The PDK used here is ASAP7 with modified .lib files: the timing, capacitance and power values were changed, while the .lef, .gds and wire RC files are unchanged. All results below are for the modified .lib, and differ from what the original PDK gives.

### src/rtl/uart_rx_param.sv
// Parametrised UART receiver: 2-FF Rx synchroniser, 3-sample majority vote,
// runtime frame format, parity/framing flags and a first-word-fall-through FIFO.
//
// state    | meaning
// ---------+--------------------------------------------------------------
// S_IDLE   | line idle, waiting for an armed, enabled start edge
// S_START  | start bit window; a majority of 1 rejects it as a glitch
// S_DATA   | NBits data bits, LSB first, each committed at window end
// S_PARITY | parity bit, compared against the received data
// S_STOP1  | first stop bit; completes the frame when only one is used
// S_STOP2  | second stop bit; completes the frame
module uart_rx_param #(
    parameter int DATA_MAX   = 9,
    parameter int OVERSAMPLE = 16,
    parameter int FIFO_DEPTH = 4
) (
    input  logic                Clk,
    input  logic                Rst_n,
    input  logic                Rx,
    input  logic                Tick,
    input  logic                RxEn,
    input  logic [3:0]          NBits,
    input  logic [1:0]          Parity,
    input  logic                StopBits,
    output logic [DATA_MAX-1:0] RxData,
    output logic                ParityErr,
    output logic                FrameErr,
    output logic                RxValid,
    input  logic                RxReady,
    output logic                Overrun,
    output logic                Busy
);

    localparam int CW = $clog2(OVERSAMPLE);
    localparam int AW = $clog2(FIFO_DEPTH);
    localparam int EW = DATA_MAX + 2;
    localparam logic [CW-1:0] C_S0  = CW'(OVERSAMPLE/2 - 1);
    localparam logic [CW-1:0] C_S1  = CW'(OVERSAMPLE/2);
    localparam logic [CW-1:0] C_S2  = CW'(OVERSAMPLE/2 + 1);
    localparam logic [CW-1:0] C_END = CW'(OVERSAMPLE - 1);
    localparam logic [3:0]    NB_MAX = 4'(DATA_MAX);
    localparam logic [AW:0]   FULL_CNT = (AW+1)'(FIFO_DEPTH);

    typedef enum logic [2:0] {
        S_IDLE, S_START, S_DATA, S_PARITY, S_STOP1, S_STOP2
    } state_t;

    state_t              r_state, w_state_nxt;
    logic                r_rx_meta, r_rx_sync;
    logic [CW-1:0]       r_cnt;
    logic                r_s0, r_s1, r_bit;
    logic [DATA_MAX-1:0] r_data;
    logic [3:0]          r_bitidx;
    logic [3:0]          r_nbits;
    logic [1:0]          r_par;
    logic                r_stop2;
    logic                r_perr, r_ferr;
    logic                r_armed;
    logic                r_overrun;

    logic                w_maj, w_at_s2, w_at_end;
    logic                w_par_en, w_par_calc;
    logic                w_start;
    logic                w_push, w_frame_ferr;
    logic [3:0]          w_nbits_clamped;

    logic [EW-1:0]       r_mem [FIFO_DEPTH];
    logic [AW-1:0]       r_wr_ptr, r_rd_ptr;
    logic [AW:0]         r_count;
    logic                w_full, w_pop, w_wr;
    logic [EW-1:0]       w_head;

    always_ff @(posedge Clk or negedge Rst_n) begin
        if (!Rst_n) begin
            r_rx_meta <= 1'b1;
            r_rx_sync <= 1'b1;
        end else begin
            r_rx_meta <= Rx;
            r_rx_sync <= r_rx_meta;
        end
    end

    // Majority is only meaningful on the third-sample Tick, where the live bit is the third vote.
    assign w_maj      = (r_s0 & r_s1) | (r_s0 & r_rx_sync) | (r_s1 & r_rx_sync);
    assign w_at_s2    = Tick && (r_cnt == C_S2);
    assign w_at_end   = Tick && (r_cnt == C_END);
    assign w_par_en   = (r_par == 2'b01) || (r_par == 2'b10);
    assign w_par_calc = (^r_data) ^ (r_par == 2'b10);
    assign w_start    = Tick && !r_rx_sync && RxEn && r_armed;
    assign w_frame_ferr = r_ferr | ~w_maj;

    always_comb begin
        w_nbits_clamped = NBits;
        if (NBits < 4'd5)
            w_nbits_clamped = 4'd5;
        else if (NBits > NB_MAX)
            w_nbits_clamped = NB_MAX;
    end

    always_ff @(posedge Clk or negedge Rst_n) begin
        if (!Rst_n)
            r_state <= S_IDLE;
        else
            r_state <= w_state_nxt;
    end

    always_comb begin
        w_state_nxt = r_state;
        w_push      = 1'b0;
        case (r_state)
            S_IDLE:   if (w_start) w_state_nxt = S_START;
            S_START: begin
                if (w_at_s2 && w_maj)
                    w_state_nxt = S_IDLE;
                else if (w_at_end)
                    w_state_nxt = S_DATA;
            end
            S_DATA: begin
                if (w_at_end && (r_bitidx == r_nbits - 4'd1))
                    w_state_nxt = w_par_en ? S_PARITY : S_STOP1;
            end
            S_PARITY: if (w_at_end) w_state_nxt = S_STOP1;
            S_STOP1: begin
                if (w_at_s2 && !r_stop2) begin
                    w_push      = 1'b1;
                    w_state_nxt = S_IDLE;
                end else if (w_at_end && r_stop2) begin
                    w_state_nxt = S_STOP2;
                end
            end
            S_STOP2: begin
                if (w_at_s2) begin
                    w_push      = 1'b1;
                    w_state_nxt = S_IDLE;
                end
            end
            default:  w_state_nxt = S_IDLE;
        endcase
        if ((r_state != S_IDLE) && !RxEn) begin
            w_push      = 1'b0;
            w_state_nxt = S_IDLE;
        end
    end

    always_ff @(posedge Clk or negedge Rst_n) begin
        if (!Rst_n) begin
            r_cnt    <= '0;
            r_s0     <= 1'b1;
            r_s1     <= 1'b1;
            r_bit    <= 1'b1;
            r_data   <= '0;
            r_bitidx <= '0;
            r_nbits  <= 4'd8;
            r_par    <= 2'b00;
            r_stop2  <= 1'b0;
            r_perr   <= 1'b0;
            r_ferr   <= 1'b0;
        end else if (r_state == S_IDLE) begin
            if (w_start) begin
                r_cnt    <= '0;
                r_data   <= '0;
                r_bitidx <= '0;
                r_perr   <= 1'b0;
                r_ferr   <= 1'b0;
                r_nbits  <= w_nbits_clamped;
                r_par    <= Parity;
                r_stop2  <= StopBits;
            end
        end else if (Tick) begin
            r_cnt <= (r_cnt == C_END) ? '0 : r_cnt + 1'b1;
            if (r_cnt == C_S0)
                r_s0 <= r_rx_sync;
            if (r_cnt == C_S1)
                r_s1 <= r_rx_sync;
            if (r_cnt == C_S2) begin
                r_bit <= w_maj;
                if (r_state == S_STOP1)
                    r_ferr <= r_ferr | ~w_maj;
            end
            if (r_cnt == C_END) begin
                if (r_state == S_DATA) begin
                    r_data   <= r_data | (DATA_MAX'(r_bit) << r_bitidx);
                    r_bitidx <= r_bitidx + 4'd1;
                end
                if (r_state == S_PARITY)
                    r_perr <= (r_bit != w_par_calc);
            end
        end
    end

    // A framing error usually means a break; wait for the line to go idle before re-arming.
    always_ff @(posedge Clk or negedge Rst_n) begin
        if (!Rst_n)
            r_armed <= 1'b1;
        else if (w_push && w_frame_ferr)
            r_armed <= 1'b0;
        else if (Tick && r_rx_sync)
            r_armed <= 1'b1;
    end

    assign w_full = (r_count == FULL_CNT);
    assign w_pop  = RxValid && RxReady;
    assign w_wr   = w_push && (!w_full || w_pop);

    always_ff @(posedge Clk) begin
        if (w_wr)
            r_mem[r_wr_ptr] <= {r_data, r_perr, w_frame_ferr};
    end

    always_ff @(posedge Clk or negedge Rst_n) begin
        if (!Rst_n) begin
            r_wr_ptr  <= '0;
            r_rd_ptr  <= '0;
            r_count   <= '0;
            r_overrun <= 1'b0;
        end else begin
            r_overrun <= w_push && w_full && !w_pop;
            if (w_wr)
                r_wr_ptr <= r_wr_ptr + 1'b1;
            if (w_pop)
                r_rd_ptr <= r_rd_ptr + 1'b1;
            case ({w_wr, w_pop})
                2'b10:   r_count <= r_count + 1'b1;
                2'b01:   r_count <= r_count - 1'b1;
                default: r_count <= r_count;
            endcase
        end
    end

    assign w_head    = r_mem[r_rd_ptr];
    assign RxValid   = (r_count != '0);
    assign RxData    = RxValid ? w_head[EW-1:2] : '0;
    assign ParityErr = RxValid ? w_head[1] : 1'b0;
    assign FrameErr  = RxValid ? w_head[0] : 1'b0;
    assign Overrun   = r_overrun;
    assign Busy      = (r_state != S_IDLE);

endmodule

### config.mk
export PLATFORM = asap7
export DESIGN_NAME = uart_rx_param
export DESIGN_NICKNAME = d
export VERILOG_FILES = /design/src/rtl/uart_rx_param.sv
export SDC_FILE = /design/constraint.sdc
export NUM_CORES = 1
export LEC_CHECK = 0
export ABC_AREA = 1
export BUFFER_PORTS_ARGS = -buffer_cell BUFx2_ASAP7_75t_R
export CORE_ASPECT_RATIO = 1.75
export CORE_MARGIN = 1.2
export CORE_UTILIZATION = 55
export CORNER = WC
export CTS_CLUSTER_DIAMETER = 50
export DETAILED_ROUTE_END_ITERATION = 16
export PLACE_DENSITY_LB_ADDON = 0.1
export REMOVE_ABC_BUFFERS = 1
export SYNTH_ARGS = -nofsm -noshare
export SYNTH_HDL_FRONTEND = slang
export SYNTH_SLANG_ARGS = --single-unit
export TNS_END_PERCENT = 50
export WC_NLDM_LIB_FILES = /design/modified/asap7sc7p5t_AO_RVT_SS_nldm_211120.lib /design/modified/asap7sc7p5t_INVBUF_RVT_SS_nldm_220122.lib /design/modified/asap7sc7p5t_OA_RVT_SS_nldm_211120.lib /design/modified/asap7sc7p5t_SIMPLE_RVT_SS_nldm_211120.lib /design/modified/asap7sc7p5t_SEQ_RVT_SS_nldm_220123.lib
### constraint.sdc
# times in ps, capacitances in fF
create_clock -name Clk -period 335 [get_ports Clk]
set_input_delay 50.25 -clock Clk [delete_from_list [all_inputs] [get_ports Clk]]
set_output_delay 50.25 -clock Clk [all_outputs]
set_load 0.5 [all_outputs]
### asap7_excerpts/config.mk
# Some lines of asap7/config.mk
# A value set with ?= is a default, which the design's own settings replace.
export DONT_USE_CELLS          = *x1p*_ASAP7* *xp*_ASAP7*
export DONT_USE_CELLS          += SDF* ICG*
export IO_PLACER_H             ?= M4
export IO_PLACER_V             ?= M5
export MIN_ROUTING_LAYER       ?= M2
export MIN_CLK_ROUTING_LAYER   ?= M4
export MAX_ROUTING_LAYER       ?= M7
### asap7_excerpts/tech.lef
# Some lines of asap7/lef/asap7_tech_1x_201209.lef
LAYER M1
  TYPE ROUTING ;
  DIRECTION VERTICAL ;
  PITCH 0.036 ;
  WIDTH 0.018 ;
END M1
LAYER M2
  TYPE ROUTING ;
  DIRECTION HORIZONTAL ;
  WIDTH 0.018 ;
  PITCH 0.045 0.036 ;
END M2
LAYER M3
  TYPE ROUTING ;
  DIRECTION VERTICAL ;
  PITCH 0.036 ;
  WIDTH 0.018 ;
END M3
LAYER M4
  TYPE ROUTING ;
  DIRECTION HORIZONTAL ;
  PITCH 0.048 ;
  WIDTH 0.024 ;
END M4
LAYER M5
  TYPE ROUTING ;
  DIRECTION VERTICAL ;
  PITCH 0.048 ;
  WIDTH 0.024 ;
END M5
LAYER M6
  TYPE ROUTING ;
  DIRECTION HORIZONTAL ;
  PITCH 0.064 ;
  WIDTH 0.032 ;
END M6
LAYER M7
  TYPE ROUTING ;
  DIRECTION VERTICAL ;
  PITCH 0.064 ;
  WIDTH 0.032 ;
  TYPE ROUTING ;
  DIRECTION VERTICAL ;
END M7
# Some lines of asap7/lef/asap7sc7p5t_28_R_1x_220121a.lef
SITE asap7sc7p5t
  CLASS CORE ;
  SIZE 0.054 BY 0.270 ;
END asap7sc7p5t
### asap7_excerpts/setRC.tcl
# Some lines of asap7/setRC.tcl
# Resistance in kohm and capacitance in fF, per um of wire. Final timing uses extracted values instead.
set_layer_rc -layer M2 -resistance 4.62311E-02 -capacitance 1.84542E-01
set_layer_rc -layer M3 -resistance 3.63251E-02 -capacitance 1.53955E-01
set_layer_rc -layer M4 -resistance 2.03083E-02 -capacitance 1.89434E-01
set_layer_rc -layer M5 -resistance 1.93005E-02 -capacitance 1.71593E-01
set_layer_rc -layer M6 -resistance 1.18619E-02 -capacitance 1.76146E-01
set_layer_rc -layer M7 -resistance 1.25311E-02 -capacitance 1.47030E-01
set_wire_rc -signal -resistance 3.23151E-02 -capacitance 1.73323E-01
set_wire_rc -clock -resistance 5.13971E-02 -capacitance 1.44549E-01
### asap7_excerpts/modified/cells.lib
/* modified .lib: these are not the original PDK's values */
/* An excerpt, not the whole library; the values are the modified ones that the flow read. Cells:
   for some kinds of gate, the type with the most instances after synthesis (run 1). It also covers
   part of the worst setup path after layout (run 1). Some of that path's arcs have their delay
   table, with only the index points near the path's slews and loads. Of an arc's conditions, only
   those that set its delay on the path are kept. Further tables are examples, with their first few
   index points only. All files have the units and conditions of the first. Everything else is left
   out. */
/* /design/modified/asap7sc7p5t_AO_RVT_SS_nldm_211120.lib (modified) */
library (asap7sc7p5t_AO_RVT_SS_nldm_211120) {
  delay_model : table_lookup;
  capacitive_load_unit (1,ff);
  leakage_power_unit : "1pW";
  time_unit : "1ps";
  voltage_unit : "1V";
  nom_voltage : 0.63;
  lu_table_template (delay_template_7x7_x1) {
    variable_1 : input_net_transition;
    variable_2 : total_output_net_capacitance;
  }
  power_lut_template (power_template_7x7_x1) {
    variable_1 : input_transition_time;
    variable_2 : total_output_net_capacitance;
  }
  cell (AO21x1_ASAP7_75t_R) {
    area : 0.08748;
    leakage_power () {
      value : 1292.41;
    }
    pin (Y) {
      direction : output;
      function : "(A1 * A2) + (B)";
      max_capacitance : 46.08;
      timing () {
        related_pin : "A2";
        timing_sense : positive_unate;
        timing_type : combinational;
        cell_fall (delay_template_7x7_x1) {
          index_1 ("5, 10, 20, 40");
          index_2 ("0.72, 1.44");
          values ( \
            "28.6796, 33.2512", \
            "29.8134, 34.3991", \
            "32.7014, 37.2763", \
            "38.4522, 42.9665" \
          );
        }
      }
      timing () {
        related_pin : "B";
        timing_sense : positive_unate;
        timing_type : combinational;
        when : "(!A1 * A2)";
        cell_fall (delay_template_7x7_x1) {
          index_1 ("5, 10, 20, 40");
          index_2 ("0.72, 1.44, 2.88");
          values ( \
            "31.2939, 35.9284, 43.8623", \
            "32.5565, 37.1781, 45.1118", \
            "34.9007, 39.5338, 47.4676", \
            "39.6074, 44.2429, 52.202" \
          );
        }
      }
      internal_power () {
        related_pin : "B";
        when : "(!A1 * !A2)";
        rise_power (power_template_7x7_x1) {
          index_1 ("5, 10, 20");
          index_2 ("0.72, 1.44");
          values ( \
            "0.0528431, 0.0545766", \
            "0.0513124, 0.053113", \
            "0.0484981, 0.0500913" \
          );
        }
      }
    }
    pin (A1) {
      direction : input;
      capacitance : 0.545376;
    }
    pin (A2) {
      direction : input;
      capacitance : 0.559947;
    }
    pin (B) {
      direction : input;
      capacitance : 0.560889;
    }
  }
  cell (AOI21x1_ASAP7_75t_R) {
    area : 0.11664;
    pin (Y) {
      direction : output;
      function : "(!A1 * !B) + (!A2 * !B)";
      max_capacitance : 23.04;
      timing () {
        related_pin : "A2";
        timing_sense : negative_unate;
        timing_type : combinational;
        cell_rise (delay_template_7x7_x1) {
          index_1 ("10, 20, 40");
          index_2 ("0.72, 1.44");
          values ( \
            "16.2542, 20.8773", \
            "18.8221, 23.4439", \
            "22.8421, 28.1972" \
          );
        }
      }
    }
    pin (A1) {
      direction : input;
      capacitance : 1.09122;
    }
    pin (A2) {
      direction : input;
      capacitance : 0.938473;
    }
    pin (B) {
      direction : input;
      capacitance : 1.13033;
    }
  }
}
/* /design/modified/asap7sc7p5t_INVBUF_RVT_SS_nldm_220122.lib (modified) */
library (asap7sc7p5t_INVBUF_RVT_SS_nldm_211120) {
  lu_table_template (delay_template_7x7_x1) {
    variable_1 : input_net_transition;
    variable_2 : total_output_net_capacitance;
  }
  cell (BUFx2_ASAP7_75t_R) {
    area : 0.0729;
    leakage_power () {
      value : 1904.76;
    }
    pin (Y) {
      direction : output;
      function : "A";
      max_capacitance : 92.16;
    }
    pin (A) {
      direction : input;
      capacitance : 0.683775;
    }
  }
  cell (BUFx3_ASAP7_75t_R) {
    area : 0.08748;
    pin (Y) {
      direction : output;
      function : "A";
      max_capacitance : 92.16;
      timing () {
        related_pin : "A";
        timing_sense : positive_unate;
        timing_type : combinational;
        cell_rise (delay_template_7x7_x1) {
          index_1 ("20, 40, 80");
          index_2 ("1.44, 2.88");
          values ( \
            "17.9144, 20.3789", \
            "22.3401, 24.8329", \
            "28.7433, 31.3389" \
          );
        }
        cell_fall (delay_template_7x7_x1) {
          index_1 ("20, 40");
          index_2 ("1.44, 2.88, 5.76, 11.52");
          values ( \
            "19.857, 22.0944, 25.8261, 32.4265", \
            "24.4459, 26.6662, 30.4119, 37.0097" \
          );
        }
      }
    }
    pin (A) {
      direction : input;
      capacitance : 0.793404;
    }
  }
  cell (INVx1_ASAP7_75t_R) {
    area : 0.04374;
    leakage_power () {
      value : 431.366;
    }
    pin (Y) {
      direction : output;
      function : "!A";
      max_capacitance : 46.08;
      timing () {
        related_pin : "A";
        timing_sense : negative_unate;
        timing_type : combinational;
        cell_rise (delay_template_7x7_x1) {
          index_1 ("5, 10");
          index_2 ("0.72, 1.44");
          values ( \
            "7.45202, 10.9675", \
            "8.77913, 12.3188" \
          );
        }
      }
    }
    pin (A) {
      direction : input;
      capacitance : 0.792909;
    }
  }
}
/* /design/modified/asap7sc7p5t_OA_RVT_SS_nldm_211120.lib (modified) */
library (asap7sc7p5t_OA_RVT_SS_nldm_211120) {
  lu_table_template (delay_template_7x7_x1) {
    variable_1 : input_net_transition;
    variable_2 : total_output_net_capacitance;
  }
  cell (OAI21x1_ASAP7_75t_R) {
    area : 0.11664;
    leakage_power () {
      value : 1298.26;
    }
    pin (Y) {
      direction : output;
      function : "(!A1 * !A2) + (!B)";
      max_capacitance : 46.08;
      timing () {
        related_pin : "A1";
        timing_sense : negative_unate;
        timing_type : combinational;
        cell_rise (delay_template_7x7_x1) {
          index_1 ("5, 10");
          index_2 ("0.72, 1.44");
          values ( \
            "13.6009, 17.8095", \
            "14.8706, 19.0592" \
          );
        }
      }
    }
    pin (A1) {
      direction : input;
      capacitance : 1.13106;
    }
    pin (A2) {
      direction : input;
      capacitance : 0.961804;
    }
    pin (B) {
      direction : input;
      capacitance : 1.28432;
    }
  }
}
/* /design/modified/asap7sc7p5t_SIMPLE_RVT_SS_nldm_211120.lib (modified) */
library (asap7sc7p5t_SIMPLE_RVT_SS_nldm_211120) {
  lu_table_template (delay_template_7x7_x1) {
    variable_1 : input_net_transition;
    variable_2 : total_output_net_capacitance;
  }
  power_lut_template (power_template_7x7_x1) {
    variable_1 : input_transition_time;
    variable_2 : total_output_net_capacitance;
  }
  cell (AND3x1_ASAP7_75t_R) {
    area : 0.08748;
    leakage_power () {
      value : 1100.69;
    }
    pin (Y) {
      direction : output;
      function : "(A * B * C)";
      max_capacitance : 46.08;
      timing () {
        related_pin : "A";
        timing_sense : positive_unate;
        timing_type : combinational;
        cell_rise (delay_template_7x7_x1) {
          index_1 ("5, 10");
          index_2 ("0.72, 1.44");
          values ( \
            "20.3887, 24.0977", \
            "21.1583, 24.8454" \
          );
        }
      }
    }
    pin (A) {
      direction : input;
      capacitance : 0.740702;
    }
    pin (B) {
      direction : input;
      capacitance : 0.69003;
    }
    pin (C) {
      direction : input;
      capacitance : 0.688963;
    }
  }
  cell (MAJx2_ASAP7_75t_R) {
    area : 0.13122;
    leakage_power () {
      value : 2206.33;
    }
    pin (Y) {
      direction : output;
      function : "(A * B) + (A * C) + (B * C)";
      max_capacitance : 92.16;
      timing () {
        related_pin : "A";
        timing_sense : positive_unate;
        timing_type : combinational;
        cell_rise (delay_template_7x7_x1) {
          index_1 ("5, 10, 20");
          index_2 ("1.44, 2.88");
          values ( \
            "24.7338, 29.3276", \
            "25.9236, 30.5046", \
            "28.4173, 32.9883" \
          );
        }
      }
    }
    pin (A) {
      direction : input;
      capacitance : 0.644821;
    }
    pin (B) {
      direction : input;
      capacitance : 1.21363;
    }
    pin (C) {
      direction : input;
      capacitance : 1.02384;
    }
  }
  cell (NAND2x1_ASAP7_75t_R) {
    area : 0.08748;
    leakage_power () {
      value : 795.522;
    }
    pin (Y) {
      direction : output;
      function : "(!A) + (!B)";
      max_capacitance : 46.08;
      timing () {
        related_pin : "A";
        timing_sense : negative_unate;
        timing_type : combinational;
        cell_rise (delay_template_7x7_x1) {
          index_1 ("5, 10");
          index_2 ("0.72, 1.44");
          values ( \
            "17.8135, 23.4619", \
            "19.7702, 25.4671" \
          );
        }
      }
    }
    pin (A) {
      direction : input;
      capacitance : 1.35035;
    }
    pin (B) {
      direction : input;
      capacitance : 1.34969;
    }
  }
  cell (NOR2x1_ASAP7_75t_R) {
    area : 0.08748;
    leakage_power () {
      value : 1041.45;
    }
    pin (Y) {
      direction : output;
      function : "(!A * !B)";
      max_capacitance : 46.08;
      timing () {
        related_pin : "A";
        timing_sense : negative_unate;
        timing_type : combinational;
        cell_rise (delay_template_7x7_x1) {
          index_1 ("5, 10");
          index_2 ("0.72, 1.44");
          values ( \
            "10.7374, 14.318", \
            "11.9941, 15.6013" \
          );
        }
      }
      internal_power () {
        related_pin : "B";
        rise_power (power_template_7x7_x1) {
          index_1 ("5, 10, 20");
          index_2 ("0.72, 1.44, 2.88");
          values ( \
            "0.150413, 0.152602, 0.153804", \
            "0.14638, 0.149006, 0.151203", \
            "0.143127, 0.145263, 0.148542" \
          );
        }
      }
    }
    pin (A) {
      direction : input;
      capacitance : 1.02482;
    }
    pin (B) {
      direction : input;
      capacitance : 1.04166;
    }
  }
  cell (OR2x2_ASAP7_75t_R) {
    area : 0.08748;
    leakage_power () {
      value : 1443.64;
    }
    pin (Y) {
      direction : output;
      function : "(A) + (B)";
      max_capacitance : 92.16;
      timing () {
        related_pin : "A";
        timing_sense : positive_unate;
        timing_type : combinational;
        cell_rise (delay_template_7x7_x1) {
          index_1 ("5, 10, 20");
          index_2 ("1.44, 2.88, 5.76");
          values ( \
            "21.2038, 25.5168, 33.323", \
            "22.7344, 27.0434, 34.8742", \
            "25.6346, 29.9325, 37.7445" \
          );
        }
      }
    }
    pin (A) {
      direction : input;
      capacitance : 0.539259;
    }
    pin (B) {
      direction : input;
      capacitance : 0.554976;
    }
  }
  cell (TIEHIx1_ASAP7_75t_R) {
    area : 0.04374;
    leakage_power () {
      value : 0.688397;
    }
    pin (H) {
      direction : output;
      function : "1";
    }
  }
  cell (XOR2x2_ASAP7_75t_R) {
    area : 0.16038;
    leakage_power () {
      value : 1744.51;
    }
    pin (Y) {
      direction : output;
      function : "(A * !B) + (!A * B)";
      max_capacitance : 92.16;
      timing () {
        related_pin : "A";
        timing_sense : positive_unate;
        timing_type : combinational;
        when : "!B";
        cell_rise (delay_template_7x7_x1) {
          index_1 ("5, 10");
          index_2 ("1.44, 2.88");
          values ( \
            "26.5652, 31.4754", \
            "27.7366, 32.6362" \
          );
        }
      }
    }
    pin (A) {
      direction : input;
      capacitance : 0.855728;
    }
    pin (B) {
      direction : input;
      capacitance : 0.910168;
    }
  }
}
/* /design/modified/asap7sc7p5t_SEQ_RVT_SS_nldm_220123.lib (modified) */
library (asap7sc7p5t_SEQ_RVT_SS_nldm_220123) {
  lu_table_template (delay_template_7x7) {
    variable_1 : input_net_transition;
    variable_2 : total_output_net_capacitance;
  }
  power_lut_template (passive_power_template_7x1) {
    variable_1 : input_transition_time;
  }
  cell (DFFASRHQNx1_ASAP7_75t_R) {
    area : 0.37908;
    pin (QN) {
      direction : output;
      function : "IQN";
      max_capacitance : 46.08;
      timing () {
        related_pin : "CLK";
        timing_sense : non_unate;
        timing_type : rising_edge;
        cell_fall (delay_template_7x7) {
          index_1 ("20, 40");
          index_2 ("0.72, 1.44, 2.88");
          values ( \
            "69.562, 77.1361, 88.6407", \
            "75.1553, 82.7285, 94.2411" \
          );
        }
      }
    }
    pin (CLK) {
      direction : input;
      capacitance : 0.616254;
    }
    pin (D) {
      direction : input;
      capacitance : 0.749492;
    }
    pin (RESETN) {
      direction : input;
      capacitance : 0.999715;
    }
    pin (SETN) {
      direction : input;
      capacitance : 1.4575;
    }
    ff (IQN,IQNN) {
      clear : "!SETN";
      clocked_on : "CLK";
      next_state : "!D";
      preset : "!RESETN";
    }
  }
  cell (DFFHQNx1_ASAP7_75t_R) {
    area : 0.2916;
    leakage_power () {
      value : 1888.94;
    }
    pin (QN) {
      direction : output;
      function : "IQN";
      max_capacitance : 46.08;
    }
    pin (CLK) {
      direction : input;
      capacitance : 0.634226;
      internal_power () {
        when : "(!D * !QN)";
        fall_power (passive_power_template_7x1) {
          index_1 ("5, 10");
          values ( \
            "0.297859, 0.296471" \
          );
        }
      }
    }
    pin (D) {
      direction : input;
      capacitance : 0.745111;
    }
    ff (IQN,IQNN) {
      clocked_on : "CLK";
      next_state : "!D";
    }
  }
}
The following results are with the modified .lib, not the original.
Cells and area after synthesis (run 1), for the excerpt's cell types:

Cells by type
* INVx1: number 100, area of all instances 4.374 µm²
* AO21x1: number 87, area of all instances 7.611 µm²
* NOR2x1: number 76, area of all instances 6.648 µm²
* DFFHQNx1: number 44, area of all instances 12.830 µm²
* AOI21x1: number 44, area of all instances 5.132 µm²
* DFFASRHQNx1: number 43, area of all instances 16.300 µm²
* AND3x1: number 26, area of all instances 2.274 µm²
* XOR2x2: number 22, area of all instances 3.528 µm²
* NAND2x1: number 9, area of all instances 0.787 µm²
* OAI21x1: number 8, area of all instances 0.933 µm²
* BUFx2: number 8, area of all instances 0.583 µm²
* BUFx3: number 5, area of all instances 0.437 µm²
* MAJx2: number 1, area of all instances 0.131 µm²
* OR2x2: number 1, area of all instances 0.087 µm²
* TIEHIx1: number 1, area of all instances 0.044 µm²
* types not in the excerpt (21): number 60, area of all instances 7.392 µm²
* all cells: number 535, area of all instances 69.095 µm²

Worst setup path after layout (run 1), arc by arc:

With extracted wires. A load is pins plus wire; the timer also models wire resistance, so a delay can differ from the table's value at that load.

* path type: reg2out
* launch clock arrival: 66.0 ps

Arcs
* DFFASRHQNx1: arc CLK->QN, edge in and out rise->fall, input wire delay 0.0 ps, slew at the input 33.8 ps, load capacitance 0.80 fF, arc delay 74.3 ps
* BUFx3: arc A->Y, edge in and out fall->fall, input wire delay 0.0 ps, slew at the input 28.7 ps, load capacitance 7.80 fF, arc delay 29.2 ps
* BUFx3: arc A->Y, edge in and out fall->fall, input wire delay 1.9 ps, slew at the input 24.4 ps, load capacitance 5.45 fF, arc delay 26.2 ps
* AO21x1: arc A2->Y, edge in and out fall->fall, input wire delay 0.5 ps, slew at the input 17.6 ps, load capacitance 0.66 fF, arc delay 31.6 ps
* AO21x1: arc B->Y, edge in and out fall->fall, input wire delay 0.0 ps, slew at the input 14.8 ps, load capacitance 1.19 fF, arc delay 36.6 ps
* AOI21x1: arc A2->Y, edge in and out fall->rise, input wire delay 0.1 ps, slew at the input 20.3 ps, load capacitance 0.87 fF, arc delay 19.8 ps
* BUFx3: arc A->Y, edge in and out rise->rise, input wire delay 0.1 ps, slew at the input 28.6 ps, load capacitance 0.71 fF, arc delay 18.5 ps

* arrival: 305.1 ps
* required time: 284.8 ps
* slack: -20.3 ps

The following results are with the modified .lib, not the original.
==> impl_metrics.yaml, run 1 <==
worst_setup_path:
  critPathMaxStageDelay_ps: 74
  crit_chain: "BUFx3 -> BUFx3 -> AO21x1 -> AO21x1 -> AOI21x1 -> BUFx3"
  crit_path_frequent_cell: "BUFx3"
  cp.arrival_ps: 305
  worstSetupEndpoint: "RxData[8]"
  cp_top_family: "compound AO/OA/AOI/OAI gates"
  crit_cells: 6
  cp-end-kind: "output port"
  cp-start-kind: "flip-flop"
  crit_buf_inv: 3
  path_class: "reg -> out"
  crit_path_max_fanout: 5
  timing.rr.start: "r_state[0]"
  worst_path_max_delay_cell: "DFFASRHQNx1"
  critPathRequiredTime_ps: 285
  reg2reg_slack_ps: -9
  ff2ff_path_depth: 10
  startpoint: "r_rd_ptr[1]"
  worst_r2r_endpoint: "r_mem[1][10]"
detailed_routing:
  routedWlPerCell_um: 1.68
  drt_first_pass_iters: 3
  drt_iter0_drc: 91
  m4_length_um: 57
  routed-wl-m3_um: 797
  final_antenna_net_count: 0
  finalWirelength_um: 1310
  vias: 4768
  drc: 0
  top_layer: "M5"
  wl_m2_um: 431
  vias_per_cell: 6.10
floorplanning:
  rows: 54
  die_area_um2: 187
  start_util_pct: 56.3
  die_h_um: 17.2
  fp.dieW_um: 10.9
  io_pins: 27
  core_area_um2: 123
pwr:
  leakagePower_nw: 758
  ir_drop_mv: 3.60
  total_power_mw: 1.04
  p_per_area_mw_per_mm2: 12300
logic_synthesis:
  synth_ff_type: "DFFHQNx1"
  syn-instance-count: 535
  seq_area_frac_synth_pct: 42.2
  ys_ff_latch: 87
  yosys_warnings: 1
  async_flop_share_pct: 49.4
  syn_area_um2: 69.1
  syn_avg_cell_area_um2: 0.129
  ys_types: 36
clock_tree:
  cts_tree: "built"
  htree_levels: 3
  insertion_delay_ps: 66
  clock_sinks: 87
  clock_path_buffers: 2
  root_buffer: "BUFx4"
  path_clk_slew_ps: 34
  numCtsBuffers: 9
timing:
  min_period_ps: 355
  finalWorstSetupSlack_ps: -20.3
  setup_viol: 43
  rsz0062_at_grt: "yes"
  finalCritPeriodShare_pct: 106
  max_freq_mhz: 2810
  drv_slew: 0
  hold_violations: 0
  worst_slew_pin_slew_ps: 108
  timing.slew.headroom_pct: 66.3
  skew_ps: 6.86
flow_run:
  maxCapViolations: 0
worst_hold_path:
  hold_class: "in -> async"
placement:
  placed_area_um2: 77.9
  io_buffers: 26
  gp_congestion: 0.558
  hpwl_um: 933
final_layout:
  area_growth_pct: 23.0
  layout.nets: 682
  antenna_cells: 0
  final_cell_mix: "INVx1, AO21x1, BUFx2, NOR2x1"
  layout_commonest_cell: "INVx1"
  final.fill_count: 693
  layout-drive-gt1-share_pct: 30.4
  stdcell_area_um2: 85.0
global_routing:
  overflow: 0
  grt_pass1_wl_um: 2060
  grt_pass1_vias: 4570
  grt_max_degree: 23
  grtUsageTotal_pct: 8.25
status:
  violations: "setup timing"
  status: "finished, violations left"
==> area by class of cell <==
class                           count  area, um2  area share (%)
Clock buffer                       10       1.01            1.18
Clock inverter                      6      0.481           0.566
Inverter                          103       4.65            5.47
Multi-Input combinational cell    330       36.1            42.4
Sequential cell                    87       29.1            34.3
Tap cell                          108       3.15            3.70
Tie cell                           43       1.88            2.21
Timing Repair Buffer               95       8.65            10.2
==> report_power, final <==
part / leakage (nW) / switching (mW) / internal [mW]
Sequential: 144 / 0.0468 / 0.208
Combinational: 593 / 0.345 / 0.281
Clock: 21.0 / 0.109 / 0.0510
==> sequential cells by signal (all words and copies together) (netlist names), 2 cells and up <==
signal / flops
r_bitidx: 4
r_cnt: 4
r_count: 3
r_data: 9
r_mem: 44
r_nbits: 4
r_par: 2
r_rd_ptr: 2
r_state: 3
r_wr_ptr: 2
==> per-layer routing <==
layer / vias to the layer above / GRT usage [%]
M1: 1944 / -
M7: - / 0
M3: 170 / 20.3
M4: 21 / 1.83
M2: 2633 / 15.0
M5: 0 / 2.12
M6: 0 / 0
==> cell families after synthesis <==
logic type	after synthesis	share of synthesized area, %
buffers and inverters	121	9.35
and+or+nand+nor	148	20.6
xor gates and xnor gates	23	5.34
other	1	0.0633
adders and majority gates	1	0.190
AOI/OAI and AO/OA	154	22.3
DFF	87	42.2
==> repair_timing <==
action | 4_1_cts | 5_1_grt
pin swaps | 8 | 19
gates resized for setup | 29 | 55
gates cloned | 3 | 6
hold endpoints to repair | 6 | 0
hold buffers | 3 | 0
setup buffers | 4 | 10
endpoints found under the setup margin | 26 | 69
==> cell usage after synthesis (all sizes together) (2+ instances only) <==
master | count | share of area [%]
INV | 103 | 6.6
AO21 | 88 | 11
NOR2 | 77 | 9.8
AOI21 | 44 | 7.4
DFFHQN | 44 | 19
DFFASRHQN | 43 | 24
AND3 | 33 | 5.2
XOR2 | 22 | 5.1
BUF | 18 | 2.7
AND2 | 17 | 2.4
NAND2 | 9 | 1.1
OAI21 | 8 | 1.4
OA21 | 7 | 1.0
AND5 | 6 | 1.0
AND4 | 4 | 0.59
AO32 | 2 | 0.34
==> stage by stage <==
step                hold WS [ps]  util (%)  worst slack (ps)  TNS [ps]  cells
finish                      2.39      69.2             -20.3      -285    782
global route                1.79      69.2             -28.3      -680    782
CTS                         4.87      65.8             -16.5      -181    766
detailed placement          52.2      63.4             -1.32     -2.75    740
global placement            52.1      63.4              7.45         0    740
floorplan                   15.5         -             -33.1     -1530    559
==> worst register-to-register path: cells and delay by family, from the launching register on <==
| kind | cells | stage delay (ps) |
|---|---|---|
| buffers and inverters | 2 | 39 |
| AND/OR/NAND/NOR | 7 | 179 |
| AO/OA/AOI/OAI | 1 | 16 |
| flip-flops | 1 | 96 |
==> how the worst min path moves through the flow <==
| stage | depth (start not counted) | slack, ps | to | startpoint |
|---|---|---|---|---|
| floorplan | 0 | 16 | r_armed | Rst_n |
| global placement | 1 | 52 | r_rx_meta | Rx |
| detailed placement | 1 | 52 | r_rx_meta | Rx |
| CTS | 2 | 5 | r_rd_ptr[0] | Rst_n |
| global route | 2 | 2 | r_rd_ptr[0] | Rst_n |
| finish | 2 | 2 | r_rd_ptr[0] | Rst_n |
No activity file was read; power rests on OpenSTA's default activity.
==> inputs of run 2 (changes only) <==
GPL_TIMING_DRIVEN = 0   (was not set)
SKIP_CTS_REPAIR_TIMING = 1   (was not set)
The following results are with the modified .lib, not the original.
==> impl_metrics.yaml, run 2 (synthesized netlist as in run 1, its figures left out) <==
status:
  status: "finished, violations left"
  violations: "setup timing"
flow_run:
  maxCapViolations: 0
floorplanning:
  start_util_pct: 56.3
  io_pins: 27
  core_area_um2: 123
  die_area_um2: 187
  fp.dieW_um: 10.9
  die_h_um: 17.2
  rows: 54
clock_tree:
  insertion_delay_ps: 68
  root_buffer: "BUFx4"
  cts_tree: "built"
  path_clk_slew_ps: 37
  clock_path_buffers: 2
  numCtsBuffers: 9
  clock_sinks: 87
  htree_levels: 3
final_layout:
  top_regs: "r_mem x44, r_data x9"
  layout.nets: 659
  final_cell_mix: "INVx1, AO21x1, NOR2x1, BUFx2"
  layout-drive-gt1-share_pct: 26.0
  largest_register: "r_mem"
  largest_reg_flops: 44
  final.fill_count: 702
  area_growth_pct: 19.3
  layout_commonest_cell: "INVx1"
  antenna_cells: 0
worst_setup_path:
  cp-start-kind: "flip-flop"
  reg2reg_slack_ps: -27
  worst_r2r_endpoint: "r_state[0]"
  crit_path_max_fanout: 11
  critPathRequiredTime_ps: 285
  path_class: "reg -> out"
  cp.arrival_ps: 319
  cp-end-kind: "output port"
  ff2ff_path_depth: 8
  timing.rr.start: "r_bitidx[3]"
detailed_routing:
  drt_first_pass_iters: 3
  vias: 4735
  drt_iter0_drc: 55
  drc: 0
  vias_per_cell: 6.24
  final_antenna_net_count: 0
  finalWirelength_um: 1330
  routedWlPerCell_um: 1.76
pwr:
  total_power_mw: 1.04
  ir_drop_mv: 3.90
  p_per_area_mw_per_mm2: 12600
  leakagePower_nw: 662
global_routing:
  grtUsageTotal_pct: 7.72
  overflow: 0
  grt_pass1_wl_um: 1930
  grt_max_degree: 44
  grt_pass1_vias: 4442
placement:
  post-place-ws_ps: -115
  hpwl_um: 853
  io_buffers: 26
  gp_congestion: 0.531
timing:
  finalWorstSetupSlack_ps: -34.3
  worst_slew_pin_slew_ps: 293
  setup_viol: 50
  finalCritPeriodShare_pct: 110
  timing.slew.headroom_pct: 8.48
  drv_slew: 0
  skew_ps: 7.41
  min_period_ps: 369
  hold_violations: 0
  max_freq_mhz: 2710
  rsz0062_at_grt: "yes"
worst_hold_path:
  hold_depth: 3
  min_from: "Rx"
  holdPathEnd: "r_rx_meta"
  hold_class: "in -> reg"
[run 2: cell types whose count changed in the layout (fill, tap and decap cells not counted), sizes merged]
cell     before  now
CKINVDC       0    2
AND3         37   40
INV         109  108
AND2         17   18
BUF         105   77
[run 2: per-stage QoR]
step / utilization, % / instance area [um2] / setup TNS (ps) / hold WS [ps] / std cells
floorplan: - / 69.1 / -1530 / 15.5 / 559
global placement: 60.3 / 74.1 / -4221 / 52.1 / 693
detailed placement: 60.3 / 74.1 / -4542 / 52.2 / 693
CTS: 62.0 / 76.2 / -5793 / -27.0 / 709
global route: 67.1 / 82.4 / -986 / 4.18 / 759
finish: 67.1 / 82.4 / -624 / 7.72 / 759
[run 2: power by group]
group | internal, mW | total, mW | switching, mW
registers | 0.208 | 0.264 | 0.0567
clock network | 0.0524 | 0.174 | 0.122
logic | 0.264 | 0.600 | 0.336
[run 2: worst max-delay path by stage]
stage                startpoint          end  slack (ps)
floorplan            r_state[2]  r_wr_ptr[1]         -33
global placement    r_rd_ptr[1]    RxData[6]        -112
detailed placement  r_rd_ptr[1]    RxData[2]        -115
CTS                 r_rd_ptr[1]    RxData[2]        -194
global route        r_rd_ptr[0]    RxData[6]         -42
finish              r_rd_ptr[1]    RxData[2]         -34
[run 2: layer usage]
| metal | routed length (um) | GRT usage (%) |
|---|---|---|
| M6 | 0 | 0 |
| M2 | 424 | 13.3 |
| M3 | 818 | 19.6 |
| M4 | 60 | 1.39 |
| M5 | 29 | 2.36 |
| M7 | 0 | 0 |
[run 2: worst max-delay path: stages, from the launching register on]
cell,delay [ps]
DFFASRHQNx1,96
BUFx3,35
AO21x1,38
AO21x1,39
AOI21x1,20
BUFx3,19
[run 2: area by class of cell]
type                    count  area (um2)  share of cell area, %
inverters                 103        4.77                   5.79
multi-input cells         334        35.8                   43.5
tie cells                  43        1.88                   2.28
repair buffers             68        5.60                   6.79
flip-flops and latches     87        29.1                   35.4
clock buffers               9       0.919                   1.11
well taps                 108        3.15                   3.82
clock inverters             7        1.12                   1.36
==> inputs of run 3 (changes only) <==
RECOVER_POWER = 25   (was not set)
SETUP_SLACK_MARGIN = 30.0   (was not set)
The following results are with the modified .lib, not the original.
==> impl_metrics.yaml, run 3 (synthesized netlist as in run 1, its figures left out) <==
clock_tree:
  cts_tree: "built"
  insertion_delay_ps: 68
  path_clk_slew_ps: 37
  htree_levels: 3
  numCtsBuffers: 9
  clock_sinks: 87
  root_buffer: "BUFx4"
  clock_path_buffers: 2
global_routing:
  grt_max_degree: 44
  grt_pass1_vias: 4442
  overflow: 0
  grtUsageTotal_pct: 7.72
  grt_pass1_wl_um: 1930
detailed_routing:
  finalWirelength_um: 1340
  vias: 4752
  drc: 0
  drt_iter0_drc: 75
  routed-wl-m3_um: 827
  wl_m2_um: 423
  drt_first_pass_iters: 4
  final_antenna_net_count: 0
  vias_per_cell: 6.21
  m4_length_um: 56
  routedWlPerCell_um: 1.75
  top_layer: "M5"
pwr:
  total_power_mw: 1.05
  leakagePower_nw: 701
  p_per_area_mw_per_mm2: 12400
  ir_drop_mv: 4.03
floorplanning:
  core_area_um2: 123
  io_pins: 27
  fp.dieW_um: 10.9
  die_area_um2: 187
  start_util_pct: 56.3
  die_h_um: 17.2
  rows: 54
timing:
  max_freq_mhz: 2720
  drv_slew: 0
  skew_ps: 7.35
  setup_viol: 66
  timing.slew.headroom_pct: 7.81
  whs_ps: 7.92
  finalCritPeriodShare_pct: 110
  finalWorstSetupSlack_ps: -32.1
  rsz0062_at_grt: "yes"
  worst_slew_pin_slew_ps: 295
  min_period_ps: 367
  hold_violations: 0
worst_setup_path:
  cp_top_family: "compound AO/OA/AOI/OAI gates"
  cp-start-kind: "flip-flop"
  worst_path_max_delay_cell: "DFFASRHQNx1"
  path_class: "reg -> out"
  cp-end-kind: "output port"
  crit_chain: "BUFx3 -> AO21x1 -> AO21x1 -> AOI21x1 -> BUFx3"
  crit_path_max_fanout: 11
  critPathRequiredTime_ps: 285
  ff2ff_path_depth: 8
  critPathMaxStageDelay_ps: 95
  cp.arrival_ps: 317
  crit_cells: 5
  crit_buf_inv: 2
final_layout:
  layout.nets: 665
  area_growth_pct: 21.9
  layout_commonest_cell: "INVx1"
  final_cell_mix: "INVx1, AO21x1, NOR2x1, BUFx2"
  top_regs: "r_mem x44, r_data x9"
  layout-drive-gt1-share_pct: 29.2
  stdcell_area_um2: 84.2
  largest_register: "r_mem"
  largest_reg_flops: 44
  antenna_cells: 0
status:
  violations: "setup timing"
  status: "finished, violations left"
worst_hold_path:
  hold_class: "in -> reg"
  hold_depth: 3
flow_run:
  maxCapViolations: 0
placement:
  gp_congestion: 0.531
  placed_area_um2: 74.1
  hpwl_um: 853
  io_buffers: 26
==> run 3: worst paths after layout <==
check                       startpoint     endpoint  slack, ps
max in group asynchronous        Rst_n   r_nbits[3]        178
min reg2reg                  r_rx_meta    r_rx_sync         55
max reg2reg                r_bitidx[3]   r_state[0]        -26
min                                 Rx    r_rx_meta          8
max                        r_rd_ptr[1]    RxData[2]        -32
min in group asynchronous        Rst_n  r_rd_ptr[0]         25
==> run 3: per-layer routing <==
metal	vias to the layer above	track usage, %
M3	168	19.6
M2	2634	13.3
M6	0	0
M1	1917	-
M4	33	1.39
M7	-	0
M5	0	2.36
==> run 3: worst register-to-register path: cells and delay by family, from the launching register on <==
family                    cells  stage delay [ps]
DFF                           1              119
AOI/OAI and AO/OA             2               54
and+or+nand+nor               4               71
xor gates and xnor gates      2               93
==> run 3: stage by stage <==
stage / instances / util (%) / worst slack [ps] / TNS [ps]
6_report: 765 / 68.6 / -32.1 / -790
5_1_grt: 765 / 68.6 / -42.3 / -1194
4_1_cts: 709 / 62.0 / -194 / -5793
3_5_place_dp: 693 / 60.3 / -115 / -4542
3_3_place_gp: 693 / 60.3 / -112 / -4221
2_1_floorplan: 559 / - / -33.1 / -1530
==> run 3: cell type report <==
class	count	area [um2]
Clock buffer	9	0.919
Inverter	103	4.81
Tie cell	43	1.88
Tap cell	108	3.15
Timing Repair Buffer	74	6.28
Clock inverter	7	1.12
Sequential cell	87	29.1
Multi-Input combinational cell	334	36.9
Fill cell	686	38.6
==> run 3: power breakdown <==
group / switching (mW) / total (mW) / internal, mW
clock network: 0.121 / 0.174 / 0.0524
logic: 0.342 / 0.611 / 0.269
registers: 0.0554 / 0.263 / 0.208
